**src/rtl/load_store_unit_if.sv**
```systemverilog
// Core-side request/response handshake plus the DataMem word port of the load/store unit.
interface load_store_unit_if;
  logic        req_valid;
  logic        req_ready;
  logic        req_we;
  logic [2:0]  req_funct3;
  logic [31:0] req_addr;
  logic [31:0] req_wdata;
  logic        resp_valid;
  logic [31:0] resp_rdata;
  logic        resp_err;
  logic [31:0] mem_addr;
  logic [31:0] mem_wdata;
  logic        mem_rw;
  logic [31:0] mem_rdata;

  modport slave (
    input  req_valid, req_we, req_funct3, req_addr, req_wdata, mem_rdata,
    output req_ready, resp_valid, resp_rdata, resp_err, mem_addr, mem_wdata, mem_rw
  );

  modport master (
    output req_valid, req_we, req_funct3, req_addr, req_wdata, mem_rdata,
    input  req_ready, resp_valid, resp_rdata, resp_err, mem_addr, mem_wdata, mem_rw
  );
endinterface

```
**src/rtl/load_store_unit.sv**
```systemverilog
// RV32I load/store to DataMem word port: RMW for sub-word stores, load extension, GPIO decode, error flags.
// Latency GPIO/error 1, SW/loads 2, SB/SH 3 cycles; accepts only in IDLE, no response back-pressure.
module load_store_unit #(
  parameter int unsigned MEM_WORDS = 64,
  parameter logic [31:0] GPIO_ADDR = 32'h0000ABCD,
  parameter int unsigned GPIO_W    = 32
) (
  input  logic              clock,
  input  logic              reset_n,
  load_store_unit_if.slave  bus,
  output logic [GPIO_W-1:0] gpio_out
);

  localparam logic [1:0] IDLE = 2'd0;
  localparam logic [1:0] RD   = 2'd1;
  localparam logic [1:0] WR   = 2'd2;
  localparam logic [1:0] RESP = 2'd3;

  localparam logic [31:0] MEM_BYTES = 32'(MEM_WORDS * 4);

  logic [1:0]        state_q, state_d;
  logic              we_q, we_d;
  logic [2:0]        f3_q, f3_d;
  logic [31:0]       addr_q, addr_d;
  logic [31:0]       wdata_q, wdata_d;
  logic [31:0]       word_q, word_d;
  logic [31:0]       rdata_q, rdata_d;
  logic              err_q, err_d;
  logic [GPIO_W-1:0] gpio_q, gpio_d;

  logic        accept;
  logic        gpio_hit;
  logic        req_bad;
  logic [31:0] gpio_ext;
  logic [31:0] merged;

  function automatic logic [31:0] load_ext(input logic [2:0] f3, input logic [1:0] ofs,
                                           input logic [31:0] w);
    logic [7:0]  b;
    logic [15:0] h;
    case (ofs)
      2'd0:    b = w[7:0];
      2'd1:    b = w[15:8];
      2'd2:    b = w[23:16];
      default: b = w[31:24];
    endcase
    h = ofs[1] ? w[31:16] : w[15:0];
    case (f3)
      3'b000:  load_ext = {{24{b[7]}}, b};
      3'b100:  load_ext = {24'd0, b};
      3'b001:  load_ext = {{16{h[15]}}, h};
      3'b101:  load_ext = {16'd0, h};
      default: load_ext = w;
    endcase
  endfunction

  function automatic logic [31:0] store_merge(input logic [2:0] f3, input logic [1:0] ofs,
                                              input logic [31:0] old, input logic [31:0] wd);
    logic [31:0] m;
    m = old;
    if (f3[1:0] == 2'b00) begin
      case (ofs)
        2'd0:    m[7:0]   = wd[7:0];
        2'd1:    m[15:8]  = wd[7:0];
        2'd2:    m[23:16] = wd[7:0];
        default: m[31:24] = wd[7:0];
      endcase
    end else if (f3[1:0] == 2'b01) begin
      if (ofs[1]) m[31:16] = wd[15:0];
      else        m[15:0]  = wd[15:0];
    end else begin
      m = wd;
    end
    return m;
  endfunction

  always_comb begin
    gpio_ext = '0;
    gpio_ext[GPIO_W-1:0] = gpio_q;
  end

  assign accept   = (state_q == IDLE) && bus.req_valid;
  assign gpio_hit = (bus.req_addr == GPIO_ADDR);

  // Stores only exist in B/H/W widths; the unsigned encodings are load-only.
  always_comb begin
    logic illegal, misal;
    illegal = (bus.req_funct3 == 3'b011) || (bus.req_funct3[2:1] == 2'b11) ||
              (bus.req_we && bus.req_funct3[2]);
    misal   = ((bus.req_funct3[1:0] == 2'b01) && bus.req_addr[0]) ||
              ((bus.req_funct3[1:0] == 2'b10) && (bus.req_addr[1:0] != 2'b00));
    req_bad = illegal || misal || (bus.req_addr >= MEM_BYTES);
  end

  always_comb begin
    state_d = state_q;
    we_d    = we_q;
    f3_d    = f3_q;
    addr_d  = addr_q;
    wdata_d = wdata_q;
    word_d  = word_q;
    rdata_d = rdata_q;
    err_d   = err_q;
    gpio_d  = gpio_q;
    case (state_q)
      IDLE: begin
        if (accept) begin
          we_d    = bus.req_we;
          f3_d    = bus.req_funct3;
          addr_d  = bus.req_addr;
          wdata_d = bus.req_wdata;
          err_d   = 1'b0;
          rdata_d = '0;
          if (gpio_hit) begin
            if (bus.req_we) gpio_d  = bus.req_wdata[GPIO_W-1:0];
            else            rdata_d = gpio_ext;
            state_d = RESP;
          end else if (req_bad) begin
            err_d   = 1'b1;
            state_d = RESP;
          end else if (bus.req_we && (bus.req_funct3 == 3'b010)) begin
            state_d = WR;
          end else begin
            state_d = RD;
          end
        end
      end
      RD: begin
        word_d = bus.mem_rdata;
        if (we_q) begin
          state_d = WR;
        end else begin
          rdata_d = load_ext(f3_q, addr_q[1:0], bus.mem_rdata);
          state_d = RESP;
        end
      end
      WR:      state_d = RESP;
      default: state_d = IDLE;
    endcase
  end

  always_ff @(posedge clock or negedge reset_n) begin
    if (!reset_n) begin
      state_q <= IDLE;
      we_q    <= 1'b0;
      f3_q    <= '0;
      addr_q  <= '0;
      wdata_q <= '0;
      word_q  <= '0;
      rdata_q <= '0;
      err_q   <= 1'b0;
      gpio_q  <= '0;
    end else begin
      state_q <= state_d;
      we_q    <= we_d;
      f3_q    <= f3_d;
      addr_q  <= addr_d;
      wdata_q <= wdata_d;
      word_q  <= word_d;
      rdata_q <= rdata_d;
      err_q   <= err_d;
      gpio_q  <= gpio_d;
    end
  end

  // Outputs decode straight from state so reset kills mem_rw without waiting for an edge.
  assign merged         = store_merge(f3_q, addr_q[1:0], word_q, wdata_q);
  assign bus.req_ready  = (state_q == IDLE);
  assign bus.resp_valid = (state_q == RESP);
  assign bus.resp_err   = (state_q == RESP) && err_q;
  assign bus.resp_rdata = (state_q == RESP) ? rdata_q : 32'd0;
  assign bus.mem_rw     = (state_q == WR);
  assign bus.mem_addr   = ((state_q == RD) || (state_q == WR)) ? {addr_q[31:2], 2'b00} : 32'd0;
  assign bus.mem_wdata  = (state_q == WR) ? merged : 32'd0;
  assign gpio_out       = gpio_q;

endmodule

```
**src/flat_wrapper.sv**
```systemverilog
// flat-port wrapper written by rule: the top's interface ports become plain ports
module load_store_unit_flat 
#(
  parameter int unsigned MEM_WORDS = 64,
  parameter logic [31:0] GPIO_ADDR = 32'h0000ABCD,
  parameter int unsigned GPIO_W    = 32
)
  (clock, reset_n, gpio_out, bus_req_valid, bus_req_we, bus_req_funct3, bus_req_addr, bus_req_wdata, bus_mem_rdata, bus_req_ready, bus_resp_valid, bus_resp_rdata, bus_resp_err, bus_mem_addr, bus_mem_wdata, bus_mem_rw);
  load_store_unit_if bus_i ();
  input  logic clock;
  input  logic reset_n;
  output logic [GPIO_W-1:0] gpio_out;
  input wire logic [$bits(bus_i.req_valid)-1:0] bus_req_valid;
  input wire logic [$bits(bus_i.req_we)-1:0] bus_req_we;
  input wire logic [$bits(bus_i.req_funct3)-1:0] bus_req_funct3;
  input wire logic [$bits(bus_i.req_addr)-1:0] bus_req_addr;
  input wire logic [$bits(bus_i.req_wdata)-1:0] bus_req_wdata;
  input wire logic [$bits(bus_i.mem_rdata)-1:0] bus_mem_rdata;
  output wire logic [$bits(bus_i.req_ready)-1:0] bus_req_ready;
  output wire logic [$bits(bus_i.resp_valid)-1:0] bus_resp_valid;
  output wire logic [$bits(bus_i.resp_rdata)-1:0] bus_resp_rdata;
  output wire logic [$bits(bus_i.resp_err)-1:0] bus_resp_err;
  output wire logic [$bits(bus_i.mem_addr)-1:0] bus_mem_addr;
  output wire logic [$bits(bus_i.mem_wdata)-1:0] bus_mem_wdata;
  output wire logic [$bits(bus_i.mem_rw)-1:0] bus_mem_rw;
  assign bus_i.req_valid = bus_req_valid;
  assign bus_i.req_we = bus_req_we;
  assign bus_i.req_funct3 = bus_req_funct3;
  assign bus_i.req_addr = bus_req_addr;
  assign bus_i.req_wdata = bus_req_wdata;
  assign bus_i.mem_rdata = bus_mem_rdata;
  assign bus_req_ready = bus_i.req_ready;
  assign bus_resp_valid = bus_i.resp_valid;
  assign bus_resp_rdata = bus_i.resp_rdata;
  assign bus_resp_err = bus_i.resp_err;
  assign bus_mem_addr = bus_i.mem_addr;
  assign bus_mem_wdata = bus_i.mem_wdata;
  assign bus_mem_rw = bus_i.mem_rw;
  load_store_unit #(.MEM_WORDS(MEM_WORDS), .GPIO_ADDR(GPIO_ADDR), .GPIO_W(GPIO_W)) u_core (.clock(clock), .reset_n(reset_n), .bus(bus_i), .gpio_out(gpio_out));
endmodule
```
**config.mk**
```make
export PLATFORM = ihp-sg13g2
export DESIGN_NAME = load_store_unit_flat
export DESIGN_NICKNAME = d
export VERILOG_FILES = /design/src/rtl/load_store_unit_if.sv /design/src/rtl/load_store_unit.sv /design/src/flat_wrapper.sv
export SDC_FILE = /design/constraint.sdc
export NUM_CORES = 1
export LEC_CHECK = 0
export BUFFER_PORTS_ARGS = -buffer_cell sg13g2_buf_2
export CAP_MARGIN = 15
export CORE_MARGIN = 25
export CORE_UTILIZATION = 45
export DETAILED_ROUTE_END_ITERATION = 16
export GPL_TIMING_DRIVEN = 0
export PLACE_DENSITY_LB_ADDON = 0.1
export SLEW_MARGIN = 20
export SYNTH_ARGS = -nofsm -noshare
export SYNTH_HDL_FRONTEND = slang
export SYNTH_SLANG_ARGS = --single-unit
```
**constraint.sdc**
```tcl
create_clock -name clock -period 1.3 [get_ports clock]
set_input_delay 0 -clock clock [delete_from_list [all_inputs] [get_ports clock]]
set_output_delay 0 -clock clock [all_outputs]
set_load 0.05 [all_outputs]
```
==> metrics.md, run 1 <==
| Metric | Value |
|---|---|
| Status | `complete, but fails checks` |
| Failing checks | `fanout limit, setup timing` |
| Global-route wire length before repair | `74,400 µm` |
| Mapped Area | `16,000 µm²` |
| Tap Count | `0` |
| Die X | `238.5 µm` |
| Max VDD drop | `23.05 mV` |
| Num CTS Buffers | `49` |
| Clock power frac | `0.165` |
| Rows | `49` |
| Setup tns final | `-11.44 ns` |
| Final ANT Viol Nets | `0` |
| Root Buffer | `buf_8` |
| Initial core utilization | `0.4602` |
| GR Overflow Total | `0` |
| Most frequent cells in the layout | `buf_8, buf_2, dfrbpq_1` |
| Nets@finish | `1,491` |
| Maxcap violations | `0` |
| Core ar. | `34,760 µm²` |
| Io pins | `235` |
| Post-route clock period utilization | `1.232` |
| CP max-delay cell | `a221oi_1` |
| GP Congestion | `0.5760` |
| Worst endpoint data arrival time | `1.60 ns` |
| Metal2 wire length | `25,610 µm` |
| Share of layout cells above drive strength 1 | `0.3604` |
| Largest net degree at the start of global routing | `17` |
| P_sw | `10,600 µW` |
| Startpoint types | `flip-flop` |
| Unrepaired setup endpoints after global routing | `true` |
| Finished Core Util | `0.7437` |
| Post-route minimum period | `1.602 ns` |
| Cell Pwr Density | `1267 nW/µm²` |
| Mapped Avg Cell Area | `18.65 µm²` |
| Clk buf depth | `3` |
| Slowest stage delay, CP | `0.26 ns` |
| Worst-path cell chain | `buf_8, buf_16, buf_16, and2_2, buf_1, a221oi_1, a221oi_1, buf_4` |
| DR vias | `8,827` |
| Metal3 wire length | `24,760 µm` |
| Sequential share of the synthesized area | `0.5114` |
| DP HPWL | `39,080 µm` |
| Vias in the first global route | `9,002` |
| Syn-to-layout area delta | `61.60%` |
| Pwr Total | `32,750 µW` |
| Fmax | `624.2 MHz` |
| Slew @ Worst Pin | `0.2927 ns` |
| H-tree depth | `5` |
| CTS tree | `built` |
| Wire length per cell | `38.50 µm` |
| Max-fanout violation count | `1` |
| Pleak | `0.8852 µW` |
| Area of the die | `56,900 µm²` |
| First-pass DRT Iterations | `5` |
| Net Sw Frac | `0.3238` |
| Max FO, Critical Path | `7` |
| GR Util All Layers | `0.1178` |
| Worst path required time | `1.30 ns` |
| Worst slew margin | `0.8833` |
| Antenna violations before repair | `0` |
| Routed Wire Length | `53,630 µm` |
| #FFs+latches synth | `167` |
| Mapped Cells | `858` |
| Fill cells | `1,355` |
| Seq pwr share | `0.333` |
| I/O Buffers | `232` |
| Clock Sinks | `167` |
| Combinational Power Share | `0.502` |
| Final hold violation count | `0` |
| Worst Skew | `0.008265 ns` |
| Worst setup path class | `flip-flop to output pin` |
| Diodes inserted | `0` |
| Die Ht | `238.5 µm` |
| Worst skew pair latency | `0.38 ns` |
| Hold WC Path Type | `input pin to flip-flop` |
| Int Pwr | `22,150 µW` |
| Iter 0 DRT Violations | `775` |
| Worst-path clk slew | `0.03 ns` |
| Final WS setup | `-0.3020 ns` |
| Metal4 WL | `3174 µm` |
| Final setup vio count | `126` |
| DRC | `0` |
| Vias per Instance | `6.337` |
| Final Max Slew Viols | `0` |
| Min Hold Slack | `0.05748 ns` |
| Synth Warn # | `1` |
| Netlist cell types | `33` |
| Most common cell after layout, fill and taps aside | `buf_8` |
| Critical Path End Type | `output pin` |
synth_stat cells:
cell / instances / area share
nand4_1: 11 / 0.0075
nand2_2: 1 / 0.00068
or3_1: 1 / 0.00079
dfrbpq_1: 167 / 0.51
a21oi_1: 53 / 0.030
mux4_1: 1 / 0.0024
buf_16: 3 / 0.0085
nand3b_1: 1 / 0.00079
nor2_1: 22 / 0.010
buf_2: 11 / 0.0062
a22oi_1: 41 / 0.028
nor4_2: 6 / 0.0082
buf_1: 52 / 0.024
buf_4: 2 / 0.0018
a21o_1: 19 / 0.015
nand2b_2: 1 / 0.00091
nand3_1: 15 / 0.0085
o21ai_1: 51 / 0.029
or2_1: 7 / 0.0040
nand2_1: 70 / 0.032
a221oi_1: 13 / 0.012
mux2_2: 3 / 0.0037
nor3_1: 3 / 0.0017
buf_8: 1 / 0.0015
nor4_1: 2 / 0.0014
mux2_1: 148 / 0.17
and3_1: 4 / 0.0032
inv_1: 24 / 0.0082
nand2b_1: 35 / 0.020
nor2b_1: 13 / 0.0074
and2_1: 73 / 0.041
tielo: 1 / 0.00045
and4_1: 3 / 0.0027
layout make-up:
type,instances,area [µm²],share of cell area
Sequential cell,167,8190,0.3168
Timing Repair Buffer,494,7722,0.2987
Multi-Input combinational cell,597,7323,0.2833
Clock buffer,49,1504,0.05818
Buffer,53,914.5,0.03537
Inverter,24,145.2,0.005615
Clock inverter,7,38.10,0.001474
Tie cell,2,14.52,0.0005615
worst max-delay path: cells and delay by family (launching register included):
kind / cells / cell delay [ns]
AND/OR/NAND/NOR: 1 / 0.14
buffers and inverters: 5 / 0.53
AO/OA/AOI/OAI: 2 / 0.33
flip-flops: 1 / 0.22
per-stage QoR:
stage	instances	worst slack, ns	cell area (µm²)
detailed placement	1176	-0.6395	18730
CTS	1362	-0.3208	24710
global placement	1091	-1.098	18120
finish	1393	-0.3020	25850
floorplan	859	0.005518	16010
global route	1393	-0.3804	25850
cell families (layout without fill, tap and decap cells):
kind of cell,Yosys count,count (layout),share of synthesized area
compound gates,177,177,0.1137
mux,152,152,0.1740
flops,167,167,0.5114
buf+inv,93,627,0.04980
simple gates,268,268,0.1506
other cells,1,2,0.0004537
path summary, 6_finish.rpt:
kind                                     from                  to  slack (ns)  cells after the start
max                          u_core.addr_q[1]   bus_mem_wdata[24]       -0.30                      8
min                           bus_req_addr[9]   u_core.state_q[1]        0.06                      6
max reg2reg                  u_core.addr_q[1]   u_core.rdata_q[1]       -0.13                     11
min reg2reg                u_core.gpio_out[7]   u_core.rdata_q[7]        0.30                      2
max in group asynchronous             reset_n   u_core.wdata_q[6]        0.37                      6
min in group asynchronous             reset_n  u_core.rdata_q[30]        0.12                      3
registers in the layout, indices dropped and copies added (netlist names):
name and flops:
u_core.rdata_q 32, u_core.wdata_q 32, u_core.addr_q 32, u_core.we_q 1, u_core.f3_q 3, u_core.gpio_out 32
u_core.state_q 2, u_core.word_q 32, u_core.err_q 1
metal layers:
layer / vias to the layer above / share of wire / GRT usage
Metal5: - / 0.0015 / 0
Metal4: 10 / 0.059 / 0.009254
Metal3: 365 / 0.46 / 0.1958
Metal2: 4231 / 0.48 / 0.2747
Metal1: 4221 / - / -
power groups by stage:
stage / combinational, µW / sequential (µW) / clock, µW
after detailed placement: 10500 / 10800 / 0
after global placement: 9920 / 10900 / 0
after CTS: 14900 / 10800 / 5400
after global routing: 17200 / 11100 / 5630
final: 16400 / 10900 / 5410
after floorplan: 7270 / 10400 / 0
what timing repair did:
| action | 4_1_cts | 5_1_grt |
|---|---|---|
| pin swaps | 45 | 73 |
| setup endpoints to repair | 218 | 204 |
| hold buffers | 101 | 0 |
| setup buffers | 41 | 41 |
| hold endpoints to repair | 163 | 0 |
| gates resized for setup | 398 | 135 |
No activity file was read; power rests on OpenSTA's default activity.
==> run 2: changes to the inputs <==
- CTS_BUF_LIST: not set -> sg13g2_buf_8
==> metrics.md, run 2 (same netlist as run 1, synthesis figures left out) <==
| Metric | Value |
|---|---|
| Status | `complete, but fails checks` |
| Failing checks | `fanout limit, setup timing` |
| Fmax | `653.1 MHz` |
| Worst setup path endpoint | `bus_mem_wdata[24]` |
| Int Pwr | `20,630 µW` |
| Post-route minimum period | `1.531 ns` |
| Most common cell after layout, fill and taps aside | `buf_2` |
| Global-route wire length before repair | `72,550 µm` |
| Core ar. | `34,760 µm²` |
| DP HPWL | `39,080 µm` |
| Antenna violations before repair | `0` |
| Max VDD drop | `15.30 mV` |
| Setup tns final | `-6.524 ns` |
| Hold depth | `6` |
| Tap Count | `0` |
| Wire length per cell | `38.13 µm` |
| Cell Pwr Density | `1246 nW/µm²` |
| Max layer used | `Metal5` |
| Die X | `238.5 µm` |
| Final hold violation count | `0` |
| Pleak | `0.9113 µW` |
| Reg2Reg Setup Slack | `-0.17 ns` |
| Io pins | `235` |
| DP Area | `18,730 µm²` |
| Clk buf depth | `3` |
| Hold WC Path Type | `input pin to flip-flop` |
| Combinational Power Share | `0.506` |
| Diodes inserted | `0` |
| Multi-input gate area | `7299 µm²` |
| Seq pwr share | `0.353` |
| Initial core utilization | `0.4602` |
| Share of layout cells above drive strength 1 | `0.3471` |
| Syn-to-layout area delta | `54.97%` |
| Critical Path End Type | `output pin` |
| Post-route cell area | `24,790 µm²` |
| Vias per Instance | `6.367` |
| Final setup vio count | `65` |
| Nets@finish | `1,481` |
| I/O Buffers | `232` |
| Clock power frac | `0.141` |
| Worst endpoint data arrival time | `1.53 ns` |
| R2R depth | `11` |
| Fill cells | `1,457` |
| First-pass DRT Iterations | `5` |
| Root Buffer | `buf_8` |
| Worst Skew | `0.009131 ns` |
| Reg-to-reg critical path startpoint | `u_core.addr_q[1]` |
| Pwr Total | `30,900 µW` |
| Startpoint types | `flip-flop` |
| Net Sw Frac | `0.3324` |
| Final Max Slew Viols | `0` |
| Worst slew margin | `0.8708` |
| Metal3 wire length | `24,590 µm` |
| Area of the die | `56,900 µm²` |
| Routed Wire Length | `52,730 µm` |
| Worst setup path class | `flip-flop to output pin` |
| Rows | `49` |
| Largest net degree at the start of global routing | `17` |
| Worst-path clk slew | `0.03 ns` |
| Delay-heaviest family, CP | `buffers and inverters` |
| Iter 0 DRT Violations | `649` |
| Vias in the first global route | `8,903` |
| Worst-path cell chain | `buf_8, buf_16, buf_16, and2_2, a221oi_1, a221oi_1, buf_4` |
| Metal4 WL | `3548 µm` |
| CP max-delay cell | `a221oi_1` |
| GR Util All Layers | `0.1147` |
| GR Overflow Total | `0` |
| Post-route clock period utilization | `1.178` |
| DR vias | `8,806` |
| Max FO, Critical Path | `7` |
| CTS tree | `built` |
| WP buf/inv | `4` |
| Clock Sinks | `167` |
| H-tree depth | `5` |
| Most frequent cells in the layout | `buf_2, buf_8, dfrbpq_1` |
| DRC | `0` |
| Final ANT Viol Nets | `0` |
| Crit path from | `u_core.addr_q[1]` |
| Die Ht | `238.5 µm` |
| Worst skew pair latency | `0.31 ns` |
| Worst path required time | `1.30 ns` |
| DP Worst Slack | `-0.6395 ns` |
| Reg-to-reg endpoint | `u_core.rdata_q[2]` |
| Register area | `8190 µm²` |
| Unrepaired setup endpoints after global routing | `true` |
| Final WS setup | `-0.2313 ns` |
| Num CTS Buffers | `49` |
| GP Congestion | `0.5760` |
| Slew @ Worst Pin | `0.3241 ns` |
| P_sw | `10,270 µW` |
| Max-fanout violation count | `1` |
| Maxcap violations | `0` |
| Critical path depth in cells | `7` |
| Slowest stage delay, CP | `0.31 ns` |
| Metal2 wire length | `24,560 µm` |
## run 2: cell types whose count changed in the layout (fill, tap and decap cells not counted), sizes merged
cell / before / now
buf: 495 / 485
## run 2: layout make-up
type | count | share of cell area
Inverter | 24 | 0.005782
Buffer | 58 | 0.04076
Clock inverter | 7 | 0.001537
Multi-Input combinational cell | 597 | 0.2944
Sequential cell | 167 | 0.3304
Timing Repair Buffer | 479 | 0.2799
Clock buffer | 49 | 0.04662
Tie cell | 2 | 0.0005855
## run 2: worst register-to-register path: cells and delay by family, from the launching register on
| family | cells | stage delay [ns] |
|---|---|---|
| AO/OA/AOI/OAI | 4 | 0.52 |
| buffers and inverters | 7 | 0.59 |
| flip-flops | 1 | 0.22 |
## run 2: power groups by stage
stage	combinational, µW	clock [µW]	sequential [µW]
floorplan	7270	0	10400
finish	15600	4360	10900
CTS	13100	4350	10800
detailed placement	10500	0	10800
global placement	9920	0	10900
global route	16400	4590	11100
## run 2: stage by stage
stage	hold slack, ns	std cells	utilization
2_1_floorplan	0.09701	859	-
3_3_place_gp	0.1992	1091	0.5211
3_5_place_dp	0.1999	1176	0.5389
4_1_cts	0.08857	1352	0.6704
5_1_grt	0.1093	1383	0.7132
6_report	0.1158	1383	0.7132
## run 2: worst min path at each step
stage	from	to
2_1_floorplan	reset_n	u_core.addr_q[0]
3_3_place_gp	bus_req_wdata[5]	u_core.gpio_out[5]
4_1_cts	bus_req_addr[9]	u_core.state_q[1]
3_5_place_dp	bus_req_wdata[5]	u_core.gpio_out[5]
6_report	bus_req_addr[9]	u_core.state_q[1]
5_1_grt	bus_req_addr[9]	u_core.state_q[0]
## run 2: repair_timing
| item | CTS | global route |
|---|---|---|
| hold buffers | 101 | 0 |
| hold endpoints to repair | 134 | 0 |
| endpoints found under the setup margin | 218 | 160 |
| gates resized for setup | 275 | 177 |
| pin swaps | 30 | 72 |
| setup buffers | 29 | 35 |
## run 2: per-layer routing
metal / vias to the layer above / track usage
Metal5: - / 0
Metal4: 10 / 0.01023
Metal3: 389 / 0.1945
Metal2: 4207 / 0.2615
Metal1: 4200 / -
==> run 3: changes to the inputs <==
- clock period: 1.3 -> 1.6 ns (I/O delays scaled with it)
==> metrics.md, run 3 (same netlist as run 1, synthesis figures left out) <==
| Metric | Value |
|---|---|
| Status | `complete, but fails checks` |
| Failing checks | `fanout limit` |
| GR Overflow Total | `0` |
| Metal3 wire length | `23,830 µm` |
| Vias per Instance | `6.166` |
| Most frequent cells in the layout | `buf_2, dfrbpq_1, mux2_1` |
| Seq pwr share | `0.406` |
| Fill cells | `1,748` |
| Max VDD drop | `18.27 mV` |
| Net Sw Frac | `0.3473` |
| Critical Path End Type | `output pin` |
| Combinational Power Share | `0.431` |
| Post-route clock period utilization | `0.9589` |
| DP HPWL | `38,940 µm` |
| Hold WC Path Type | `input pin to async pin` |
| Antenna violations before repair | `0` |
| Metal4 WL | `2221 µm` |
| Multi-input gate area | `7094 µm²` |
| CTS tree | `built` |
| Pleak | `0.9726 µW` |
| First-pass DRT Iterations | `5` |
| P_sw | `7522 µW` |
| DP Area | `18,710 µm²` |
| Post-route minimum period | `1.534 ns` |
| Max FO, Critical Path | `8` |
| Tap Count | `0` |
| Final hold violation count | `0` |
| I/O Buffers | `232` |
| Post-route insts no fill | `1,340` |
| Most common cell after layout, fill and taps aside | `buf_2` |
| GR Util All Layers | `0.1110` |
| Core ar. | `34,760 µm²` |
| Final ANT Viol Nets | `0` |
| Clock Sinks | `167` |
| Iter 0 DRT Violations | `443` |
| Clk buf depth | `3` |
| Cell Pwr Density | `979.4 nW/µm²` |
| Nets@finish | `1,438` |
| Worst endpoint data arrival time | `1.53 ns` |
| Worst path required time | `1.60 ns` |
| Wire length per cell | `36.77 µm` |
| Final setup vio count | `0` |
| Rows | `49` |
| Clock power frac | `0.163` |
| Worst Skew | `0.01045 ns` |
| Int Pwr | `14,140 µW` |
| DRC | `0` |
| Num CTS Buffers | `49` |
| Total placed cells including tap cells | `1,174` |
| Die X | `238.5 µm` |
| Worst-path clk slew | `0.03 ns` |
| Diodes inserted | `0` |
| Min Hold Slack | `0.07406 ns` |
| GP Congestion | `0.5762` |
| Largest net degree at the start of global routing | `17` |
| Slew @ Worst Pin | `0.3259 ns` |
| H-tree depth | `5` |
| Io pins | `235` |
| Share of layout cells above drive strength 1 | `0.2843` |
| R2R depth | `10` |
| Area of the die | `56,900 µm²` |
| Final Max Slew Viols | `0` |
| Setup tns final | `0 ns` |
| Routed Wire Length | `49,270 µm` |
| Root Buffer | `buf_8` |
| Maxcap violations | `0` |
| Initial core utilization | `0.4602` |
| Worst setup path class | `flip-flop to output pin` |
| Metal2 wire length | `23,140 µm` |
| Syn-to-layout area delta | `38.24%` |
| Global-route wire length before repair | `70,190 µm` |
| Worst slew margin | `0.8700` |
| Post-route cell area | `22,120 µm²` |
| Vias in the first global route | `8,804` |
| Register area | `8187 µm²` |
| Worst skew pair latency | `0.31 ns` |
| Die Ht | `238.5 µm` |
| Startpoint types | `flip-flop` |
| DR vias | `8,262` |
| Fmax | `651.8 MHz` |
| Max-fanout violation count | `1` |
[run 3: routing by layer]
metal / GRT usage / vias to the layer above / part of all wire
Metal1: - / 4101 / -
Metal2: 0.2454 / 3880 / 0.47
Metal3: 0.1960 / 271 / 0.48
Metal4: 0.007449 / 10 / 0.045
Metal5: 0.0003006 / - / 0.0016
[run 3: power by group through the flow]
| stage | Sequential (µW) | Combinational [µW] | Clock (µW) |
|---|---|---|---|
| after floorplan | 8420 | 5900 | 0 |
| after global placement | 8810 | 8060 | 0 |
| after detailed placement | 8770 | 8490 | 0 |
| after CTS | 8770 | 8950 | 3540 |
| after global routing | 8900 | 9940 | 3730 |
| final | 8780 | 9340 | 3530 |
[run 3: critical path, stage by stage (launching register included)]
cell and delay [ns]:
dfrbpq_2 0.20, buf_2 0.09, buf_2 0.11, buf_1 0.13, buf_2 0.16, or2_1 0.13
a221oi_1 0.21, buf_2 0.21
[run 3: through the flow]
step	power [µW]	util	worst slack, ns
CTS	21260	0.6272	0.001779
finish	21660	0.6362	0.06579
floorplan	14320	-	0.1807
global route	22560	0.6362	-0.001201
global placement	16880	0.5210	-0.7681
detailed placement	17270	0.5383	-0.3727
[run 3: final timing paths]
check | startpoint | end | slack, ns
max | u_core.f3_q[0] | bus_mem_wdata[30] | 0.07
min | reset_n | u_core.word_q[23] | 0.07
max reg2reg | u_core.state_q[1] | u_core.wdata_q[6] | 0.09
min reg2reg | u_core.gpio_out[29] | u_core.rdata_q[29] | 0.31
max in group asynchronous | reset_n | u_core.addr_q[24] | 0.60
min in group clock | bus_req_addr[13] | u_core.state_q[0] | 0.12
[run 3: cell type report]
| type | count | area share |
|---|---|---|
| Clock inverter | 7 | 0.001723 |
| Tie cell | 2 | 0.0006563 |
| Clock buffer | 49 | 0.05226 |
| Buffer | 61 | 0.02921 |
| Multi-Input combinational cell | 597 | 0.3208 |
| Inverter | 24 | 0.006317 |
| Timing Repair Buffer | 433 | 0.2189 |
| Sequential cell | 167 | 0.3702 |
[run 3: timing repair]
action,4_1_cts,5_1_grt
hold endpoints to repair,135,0
setup buffers,8,9
hold buffers,101,0
endpoints found under the setup margin,101,125
resized for setup,60,55
pin swaps,5,10
